File: src/rtl/dsm_upconv_core.sv
// ---------------------------------------------------------------------------
// dsm_upconv_core
//
// Purpose:
//   Digital up-converter front end for a 1-bit output stage. Baseband
//   samples arrive through a valid/ready handshake. Each sample is held for
//   OSR clocks (zero-order-hold interpolation) and multiplied by a
//   selectable digital LO (bypass, fs/4, fs/2). The mixer output drives a
//   1st- or 2nd-order delta-sigma modulator, which produces the pwm bit
//   stream for the analogue output filter.
//
// Parameters:
//   DW    : input/mixer sample width, signed two's complement
//   OSR   : clocks per input sample, 2..256
//   ORDER : modulator order, 1 or 2
//   IW    : integrator width, signed (must be >= DW)
//
// Ports:
//   clock        in   system clock, all logic on the rising edge
//   reset        in   asynchronous active-low reset
//   enable       in   1 = run, 0 = freeze every state element
//   lo_mode[1:0] in   00 bypass, 01 fs/4, 10 fs/2, 11 reserved (bypass)
//   vin[DW-1:0]  in   signed baseband sample
//   vin_valid    in   vin holds a sample
//   vin_ready    out  core accepts a sample this cycle (from registered phase)
//   mix_o        out  registered mixer output, for observation
//   pwm          out  registered modulator bit
//   underrun_cnt out  saturating count of ready slots with no sample offered
//
// Build option:
//   DSM_DITHER_EN : when defined, a 16-bit Fibonacci LFSR
//                   (x^16+x^14+x^13+x^11+1, seed 16'hACE1) adds +/-1 of
//                   dither to the first integrator on every enabled clock.
// ---------------------------------------------------------------------------
module dsm_upconv_core #(
   parameter int DW    = 20,
   parameter int OSR   = 4,
   parameter int ORDER = 1,
   parameter int IW    = DW + 4
) (
   input  logic                 clock,
   input  logic                 reset,
   input  logic                 enable,
   input  logic [1:0]           lo_mode,
   input  logic signed [DW-1:0] vin,
   input  logic                 vin_valid,
   output logic                 vin_ready,
   output logic signed [DW-1:0] mix_o,
   output logic                 pwm,
   output logic [7:0]           underrun_cnt
);

   // ------------------------------------------------------------------
   // Local constants
   // ------------------------------------------------------------------
   localparam int PW = (OSR > 2) ? $clog2(OSR) : 1;
   localparam logic [PW-1:0] PHASE_LAST = PW'(OSR - 1);
   localparam logic [PW-1:0] PHASE_ONE  = PW'(1'b1);
   localparam logic [PW-1:0] PHASE_ZERO = {PW{1'b0}};

   // Sums are formed two bits wider than the integrators so that
   // i + mix - fb (+ dither) can never wrap before it is clamped.
   localparam int SW = IW + 2;

   localparam logic signed [DW-1:0] MIX_MAX = {1'b0, {(DW-1){1'b1}}};
   localparam logic signed [DW-1:0] MIX_MIN = {1'b1, {(DW-1){1'b0}}};

   // Full-scale feedback magnitude 2^(DW-1)-1, expressed at sum width.
   localparam logic signed [SW-1:0] FS_POS = {{(SW-DW+1){1'b0}}, {(DW-1){1'b1}}};
   localparam logic signed [SW-1:0] FS_NEG = -FS_POS;

   // IW-bit signed range limits, expressed at sum width.
   localparam logic signed [SW-1:0] I_MAX = {{(SW-IW+1){1'b0}}, {(IW-1){1'b1}}};
   localparam logic signed [SW-1:0] I_MIN = {{(SW-IW+1){1'b1}}, {(IW-1){1'b0}}};

   // LO weight encoding used between the selector and the mixer.
   typedef enum logic [1:0] {
      W_POS  = 2'b00,
      W_ZERO = 2'b01,
      W_NEG  = 2'b10
   } weight_t;

   // ------------------------------------------------------------------
   // Helper functions
   // ------------------------------------------------------------------
   // Clamp a wide sum to the IW-bit signed integrator range.
   function automatic logic signed [IW-1:0] sat_iw(input logic signed [SW-1:0] v);
      logic signed [IW-1:0] r;
      if (v > I_MAX) begin
         r = I_MAX[IW-1:0];
      end else if (v < I_MIN) begin
         r = I_MIN[IW-1:0];
      end else begin
         r = v[IW-1:0];
      end
      return r;
   endfunction

   // Negate a DW-bit sample; the most-negative code maps to +max instead
   // of wrapping back onto itself.
   function automatic logic signed [DW-1:0] neg_sat(input logic signed [DW-1:0] v);
      logic signed [DW-1:0] r;
      if (v == MIX_MIN) begin
         r = MIX_MAX;
      end else begin
         r = -v;
      end
      return r;
   endfunction

   // Sign-extend an IW-bit integrator value to sum width.
   function automatic logic signed [SW-1:0] ext_iw(input logic signed [IW-1:0] v);
      return {{(SW-IW){v[IW-1]}}, v};
   endfunction

   // Sign-extend a DW-bit sample to sum width.
   function automatic logic signed [SW-1:0] ext_dw(input logic signed [DW-1:0] v);
      return {{(SW-DW){v[DW-1]}}, v};
   endfunction

   // ------------------------------------------------------------------
   // State
   // ------------------------------------------------------------------
   logic [PW-1:0]        phase_q,    phase_d;
   logic [1:0]           lo_cnt_q,   lo_cnt_d;
   logic signed [DW-1:0] held_q,     held_d;
   logic signed [DW-1:0] mix_q,      mix_d;
   logic signed [IW-1:0] i1_q,       i1_d;
   logic signed [IW-1:0] i2_q,       i2_d;
   logic                 pwm_q,      pwm_d;
   logic [7:0]           underrun_q, underrun_d;

   logic                 ready_s;
   weight_t              weight_s;
   logic signed [SW-1:0] fb_s;
   logic signed [SW-1:0] dith_s;
   logic signed [SW-1:0] sum1_s;
   logic signed [SW-1:0] sum2_s;

   // Ready is a pure decode of the registered phase, gated by enable, so
   // dropping enable on a ready cycle suppresses that load.
   assign ready_s = enable && (phase_q == PHASE_LAST);

`ifdef DSM_DITHER_EN
   logic [15:0] lfsr_q, lfsr_d;
   logic        lfsr_fb_s;

   // Dither source: Fibonacci LFSR, taps 16/14/13/11, advances when enabled.
   always_comb begin
      lfsr_fb_s = lfsr_q[15] ^ lfsr_q[13] ^ lfsr_q[12] ^ lfsr_q[10];
      if (enable) begin
         lfsr_d = {lfsr_q[14:0], lfsr_fb_s};
      end else begin
         lfsr_d = lfsr_q;
      end
      if (lfsr_q[0]) begin
         dith_s = {{(SW-1){1'b0}}, 1'b1};
      end else begin
         dith_s = {SW{1'b1}};
      end
   end

   // LFSR register, seeded on reset.
   always_ff @(posedge clock or negedge reset) begin
      if (!reset) begin
         lfsr_q <= 16'hACE1;
      end else begin
         lfsr_q <= lfsr_d;
      end
   end
`else
   // No dither: the first integrator update carries no extra term.
   assign dith_s = {SW{1'b0}};
`endif

   // Sample-rate control: phase counter, load/underrun bookkeeping, LO count.
   always_comb begin
      phase_d    = phase_q;
      lo_cnt_d   = lo_cnt_q;
      held_d     = held_q;
      underrun_d = underrun_q;
      if (enable) begin
         if (phase_q == PHASE_LAST) begin
            phase_d = PHASE_ZERO;
         end else begin
            phase_d = phase_q + PHASE_ONE;
         end
         lo_cnt_d = lo_cnt_q + 2'd1;
         if (ready_s && vin_valid) begin
            held_d = vin;
         end else if (ready_s && (underrun_q != 8'hFF)) begin
            // Ready slot with nothing offered: keep the old sample.
            underrun_d = underrun_q + 8'd1;
         end else begin
            held_d     = held_q;
            underrun_d = underrun_q;
         end
      end else begin
         phase_d    = phase_q;
         lo_cnt_d   = lo_cnt_q;
         held_d     = held_q;
         underrun_d = underrun_q;
      end
   end

   // LO weight select from the registered LO count and the live lo_mode.
   always_comb begin
      weight_s = W_POS;
      case (lo_mode)
         2'b01: begin
            case (lo_cnt_q)
               2'd0:    weight_s = W_POS;
               2'd1:    weight_s = W_ZERO;
               2'd2:    weight_s = W_NEG;
               2'd3:    weight_s = W_ZERO;
               default: weight_s = W_ZERO;
            endcase
         end
         2'b10: begin
            if (lo_cnt_q[0]) begin
               weight_s = W_NEG;
            end else begin
               weight_s = W_POS;
            end
         end
         default: weight_s = W_POS;   // 00 bypass, 11 reserved
      endcase
   end

   // Mixer: apply the LO weight to the held sample.
   always_comb begin
      mix_d = mix_q;
      if (enable) begin
         case (weight_s)
            W_POS:   mix_d = held_q;
            W_NEG:   mix_d = neg_sat(held_q);
            W_ZERO:  mix_d = {DW{1'b0}};
            default: mix_d = {DW{1'b0}};
         endcase
      end else begin
         mix_d = mix_q;
      end
   end

   // Modulator: integrators fed by the registered mixer output with
   // full-scale feedback selected by the registered pwm bit.
   always_comb begin
      i1_d  = i1_q;
      i2_d  = i2_q;
      pwm_d = pwm_q;
      if (pwm_q) begin
         fb_s = FS_POS;
      end else begin
         fb_s = FS_NEG;
      end
      sum1_s = ext_iw(i1_q) + ext_dw(mix_q) - fb_s + dith_s;
      sum2_s = {SW{1'b0}};
      if (enable) begin
         i1_d = sat_iw(sum1_s);
         if (ORDER == 2) begin
            // Second stage integrates the already-updated first stage.
            sum2_s = ext_iw(i2_q) + ext_iw(i1_d) - fb_s;
            i2_d   = sat_iw(sum2_s);
            pwm_d  = ~i2_d[IW-1];
         end else begin
            i2_d  = i2_q;
            pwm_d = ~i1_d[IW-1];
         end
      end else begin
         i1_d  = i1_q;
         i2_d  = i2_q;
         pwm_d = pwm_q;
      end
   end

   // Core state registers with asynchronous clear.
   always_ff @(posedge clock or negedge reset) begin
      if (!reset) begin
         phase_q    <= PHASE_ZERO;
         lo_cnt_q   <= 2'd0;
         held_q     <= {DW{1'b0}};
         mix_q      <= {DW{1'b0}};
         i1_q       <= {IW{1'b0}};
         i2_q       <= {IW{1'b0}};
         pwm_q      <= 1'b0;
         underrun_q <= 8'd0;
      end else begin
         phase_q    <= phase_d;
         lo_cnt_q   <= lo_cnt_d;
         held_q     <= held_d;
         mix_q      <= mix_d;
         i1_q       <= i1_d;
         i2_q       <= i2_d;
         pwm_q      <= pwm_d;
         underrun_q <= underrun_d;
      end
   end

   assign vin_ready    = ready_s;
   assign mix_o        = mix_q;
   assign pwm          = pwm_q;
   assign underrun_cnt = underrun_q;

endmodule

File: config.mk
export PLATFORM = asap7
export DESIGN_NAME = dsm_upconv_core
export DESIGN_NICKNAME = d
export VERILOG_FILES = /design/src/rtl/dsm_upconv_core.sv
export SDC_FILE = /design/constraint.sdc
export NUM_CORES = 1
export LEC_CHECK = 0
export ABC_AREA = 0
export BUFFER_PORTS_ARGS = -buffer_cell BUFx2_ASAP7_75t_R
export CAP_MARGIN = 25
export CORE_ASPECT_RATIO = 0.6
export CORE_MARGIN = 1
export CORE_UTILIZATION = 41
export CORNER = TC
export CTS_CLUSTER_SIZE = 10
export DETAILED_ROUTE_END_ITERATION = 10
export PLACE_DENSITY = 0.7
export REMOVE_ABC_BUFFERS = 1
export SYNTH_ARGS = -nofsm -noshare
export SYNTH_HDL_FRONTEND = slang
export SYNTH_SLANG_ARGS = --single-unit
export TNS_END_PERCENT = 10
File: constraint.sdc
# times in ps, capacitances in fF
create_clock -name clock -period 940 [get_ports clock]
set_clock_uncertainty 5 [all_clocks]
set_input_delay 94 -clock clock [delete_from_list [all_inputs] [get_ports clock]]
set_output_delay 94 -clock clock [all_outputs]
set_load 2 [all_outputs]
# [Word level (Yosys, flattened, before mapping)]
# Cells that the tools add are included.
[totals] latchBits=0 reg_bits=77 mem_bits_ro=0 ram_bits=0 out_inout_bits=30 wordCells=44 n_memories=0 inputBits=26
[classes] n_addsub=6 div=0 n_eq_ne=9 multipliers=0 mux=10 order_cmp=2 reduce_logical=8 shifts=0 bitwise_logic=2
[ops] operator="$mux 24" count=3
[ops] operator="$pmux 20 s2" count=1
[ops] operator="$gt 26x24->1 const B" count=1
[ops] operator="$lt 26x24->1 const B" count=1
[ops] operator="$mux 26" count=1
[ops] operator="$sub 25x26->26" count=1
[ops] operator="$add 24x20->25" count=1
[ops] operator="$eq 20x20->1 const B" count=1
[ops] operator="$mux 20" count=1
[ops] operator="$neg 20->20" count=1
[ops] operator="$eq 2x2->1 const B" count=5
[ops] operator="$add 8x1->8 const B" count=1
[ops] operator="$ne 8x8->1 const B" count=1
[ops] operator="$pmux 2 s3" count=1
[ops] operator="$add 2x1->2 const B" count=2
[ops] operator="$eq 2x1->1 const B" count=2
[ops] operator="$logic_not 2->1" count=2
[ops] operator="$mux 2" count=2
[ops] operator="$pmux 2 s2" count=1
[ops] operator="$logic_and 1x1->1" count=3
[ops] operator="$reduce_and 3->1" count=1
[ops] operator="$not 1->1" count=2
[ops] operator="$reduce_and 2->1" count=1
[ops] operator="$reduce_or 2->1" count=1

# [Logic depth before layout (Yosys ltp)]
[depth] ltp_word=7 mapped_depth=14

# [Worst setup path before layout]
# OpenSTA, ideal clock, no wires.
[synth_timing] kind="register -> register" from="reg pwm_q, in the netlist pwm" to="reg pwm_q, in the netlist pwm" stages_incl_launch_ff=14 n_path_buf=2 slack_ps=124.0 setup_time_ps=27.8 required_ps=907.2 arrival_time_ps=783.2 path_cell_list="DFFASRHQNx1 > INVx1 > FAx1 > XOR2x2 > AND2x2 > AO221x1 > AOI211x1 > OR2x2 > OA31x2 > OA21x2 > BUFx2 > BUFx2 > NAND2x1 > OA21x2"
[synth_between] elab_chain_cells=7 word_cells_on_any_way=8 cone_classes="add/sub (1); order compare (2); mux (4); bitwise (1)"
[synth_lines] item="start: declaration" line="130" source="logic pwm_q, pwm_d;"
[synth_lines] item="start signal: assignment" line="294" source="pwm_q <= pwm_d;"
[synth_lines] item="$mux 26 (*)" line="251" source="if (pwm_q) begin"
[synth_lines] item="$sub 25x26->26 (*)" line="256" source="sum1_s = ext_iw(i1_q) + ext_dw(mix_q) - fb_s + dith_s;"
[synth_lines] item="$lt 26x24->1" line="91" source="end else if (v < I_MIN) begin"
[synth_lines] item="$mux 24" line="91"
[synth_lines] item="$mux 24 (*)" line="89" source="if (v > I_MAX) begin"
[synth_lines] item="$mux 24 (*)" line="258" source="if (enable) begin"
[synth_lines] item="$not 1->1 (*)" line="267" source="pwm_d = ~i1_d[IW-1];"
# Mark *: on every way between the ends. The rest lies on a longest branch, timed or not. The select of a mux whose other input is x is not followed.
# A chain may end at the register's enable or synchronous reset.

# [Worst setup path after layout]
[layout_timing] from="reg pwm_q, in the netlist pwm" to="reg i1_q[2]"
[layout_between] elab_chain_cells=6 word_cells_on_any_way=7 cone_classes="add/sub (1); order compare (2); mux (4)"
[layout_lines] item="$mux 26 (*)" line="251"
[layout_lines] item="$sub 25x26->26 (*)" line="256"
[layout_lines] item="$lt 26x24->1" line="91"
[layout_lines] item="$mux 24" line="91"
[layout_lines] item="$mux 24 (*)" line="89"
[layout_lines] item="$mux 24 (*)" line="258"
[layout_lines] item="end signal: assignment" line="283" source="i1_q <= {IW{1'b0}};"
[layout_lines] item="end signal: assignment" line="292" source="i1_q <= i1_d;"
[layout_lines] item="end: declaration" line="128" source="logic signed [IW-1:0] i1_q, i1_d;"
# Marks and branches as above.

==> flow_summary_export.csv <==
group,metric,value,unit
timing,fin_setup_tns,0,ps
detailed_routing,post-route-drc-count,0,
timing,rsz0062_at_grt,"false",
floorplanning,die_w,20.70,um
finish,nets,782,
yosys,yosys_warnings,1,
grt,grt_pass1_vias,5098,
setup_path,rr_endpoint,"i1_q[2]",
floorplanning,start_util,41.69,%
placed_design,port_buffers,55,
clock_network,ctsHoldBuffers,0,
yosys,synthDistinctLibCells,41,
setup_path,worstReg2RegStart,"pwm",
setup_path,crit_arrival,788,ps
detailed_routing,drt-wirelength-per-cell,2.030,um
clock_network,clk_latency,67,ps
timing,max_slew.worst_pin.slew,208.8,ps
setup_path,startpoint_type,"flip-flop",
floorplanning,fp.dieArea,273.5,um^2
yosys,synth_area,85.98,um^2
detailed_routing,ant_nets,0,
timing,final-setup-viol-count,0,
status,status,"completed",
yosys,synth_comb_area_leader,"compound AO/OA/AOI/OAI gates",
yosys,synth_seq_area_share,33.95,%
finish,final_layout_size_suffix_gt1_share,40.65,%
timing,maxSlewViolCount,0,
yosys,synthAdderAreaFrac,10.95,%
detailed_routing,routed-wl-m3,678,um
min_path,hold_class,"in2async",
floorplanning,io_pins,56,
yosys,synthCells,615,
detailed_routing,drtIter0Drc,115,
clock_network,path_clk_slew,27,ps
yosys,async_reset_ff_share,100.0,%
setup_path,cp.required,982,ps
finish,layout_common_cells,"DFFASRHQNx1 (77), TIEHIx1 (77), AND2x2 (61), AO21x1 (61), INVx1 (60)",
setup_path,reg2reg_depth,12,
detailed_routing,drt_pass1_iterations,4,
grt,gr-usage-all-layers,7.553,%
yosys,synth_xor_xnor_area_share,10.26,%
timing,timing.final.crit_share,79.37,%
clock_network,cts.path.max_buffers,2,
finish,antennaDiodeCount,0,
floorplanning,rows,41,
placed_design,dp_hpwl,1.265,mm
timing,final-hold-violation-count,0,
clock_network,clk_root_buffer_cell,"BUFx4",
detailed_routing,m4_wirelength,165,um
timing,fmax,1340,MHz
clock_network,cts_buffers,9,
job,maxCapViolations,0,
setup_path,path_max_fanout,24,
finish,area_growth,11.65,%
detailed_routing,vias_per_cell,7.071,
floorplanning,coreArea,206.2,um^2
clock_network,cts.sinks,77,
setup_path,crit_path_end_kind,"flip-flop",
yosys,synth-compound-area-share,20.76,%
floorplanning,die_y,13.22,um
grt,grt_max_degree,60,
detailed_routing,wl_m2,791,um
setup_path,r2r_setup_slack,194,ps
yosys,synth-main-ff-cell,"DFFASRHQNx1",
yosys,ys_ff_latch,77,
grt,grt_pass1_wl,2.667,mm
setup_path,path_class,"reg2reg",
timing,relSlewSlack,34.75,%
placed_design,place.gp.congestion,0.5807,
clock_network,post_cts_resized,0,
detailed_routing,vias,5798,
clock_network,htreeDepth,3,
clock_network,cts_tree,"done",
timing,period_minus_slack,746.1,ps
yosys,syn_avg_cell_area,0.1398,um^2
grt,grt_overflow,0,
yosys,yosys.area_share.simple,18.13,%
clock_network,cts_setup_buffers,0,
detailed_routing,drt_wl_total,1.665,mm
==> logic make-up (layout without fill, tap and decap cells) <==
kind of cell | after synthesis | count (layout)
other cells | 1 | 77
simple gates | 170 | 170
compound gates | 164 | 164
fa+ha+maj | 59 | 59
buf+inv | 89 | 136
xor+xnor | 55 | 55
flops | 77 | 77
==> cell usage after synthesis, types with 3 or more instances <==
cell type,instances,share of area (%)
FAx1,23,5.5
XOR2x2,30,5.6
AND3x1,16,1.6
AO21x1,61,6.2
AOI21x1,25,3.4
OR3x1,19,1.9
OR2x2,15,1.5
DFFASRHQNx1,77,34
INVx1,61,3.1
MAJx2,36,5.5
XNOR2x2,25,4.7
OAI21x1,16,2.2
OA21x2,25,3.0
NAND2x1,12,1.2
BUFx2,23,2.0
NOR2x1,29,3.0
AND2x2,61,6.2
OA22x2,12,2.0
OA211x2,12,1.6
AOI22x1,3,0.51
AND4x1,7,0.83
==> per-stage QoR <==
step           hold slack (ps)  setup WS [ps]  area (um^2)  std cells  utilization, %
2_1_floorplan            50.20          108.1        86.98        664               -
3_3_place_gp             52.66          205.6        93.66        804           45.42
3_5_place_dp             53.62          190.6        93.66        804           45.42
4_1_cts                  29.61          188.2        95.99        820           46.55
5_1_grt                  28.14          158.8        95.99        820           46.55
6_report                 29.21          193.9        95.99        820           46.55
==> worst max-delay path, cell delays in order (launching register included) <==
cell and delay (ps):
DFFASRHQNx1 77, INVx2 98, FAx1 148, FAx1 46, INVx1 24, MAJx2 33
OA211x2 36, OA21x2 29, OA21x2 30, OR3x1 29, AND5x1 84, MAJx2 61
AOI21x1 12
==> routing by layer <==
layer  GRT usage [%]  share of wire [%]  up-vias
M5             1.362                1.7        0
M4             2.912                9.9       35
M6                 0                  0        0
M3             11.98                 41      319
M7                 0                  0        -
M2             21.36                 48     3263
M1                 -                  -     2181
==> sequential cells by signal, summed over array words and instances, names as in the netlist <==
signal and flops:
i1_q 24, mix_o 20, held_q 20, underrun_cnt 8
phase_q 2, lo_cnt_q 2, pwm 1
==> worst max-delay path by stage <==
stage / end / cells past startpoint / startpoint / slack (ps)
2_1_floorplan: i1_q[17] / 12 / pwm / 108
3_3_place_gp: i1_q[2] / 12 / pwm / 206
5_1_grt: i1_q[22] / 12 / pwm / 159
6_report: i1_q[2] / 12 / pwm / 194
3_5_place_dp: i1_q[2] / 12 / pwm / 191
4_1_cts: i1_q[22] / 12 / pwm / 188
==> layout make-up <==
type,instances,area [um^2]
Timing Repair Buffer,58,4.272
Clock inverter,4,0.8311
Tie cell,77,3.368
Tap cell,82,2.391
Clock buffer,12,1.502
Sequential cell,77,29.19
Inverter,62,2.770
Multi-Input combinational cell,448,51.67
Fill cell,1049,110.2
Power is not shown: default switching activity piles up to over one toggle a cycle in this logic, so the estimate is an artifact.
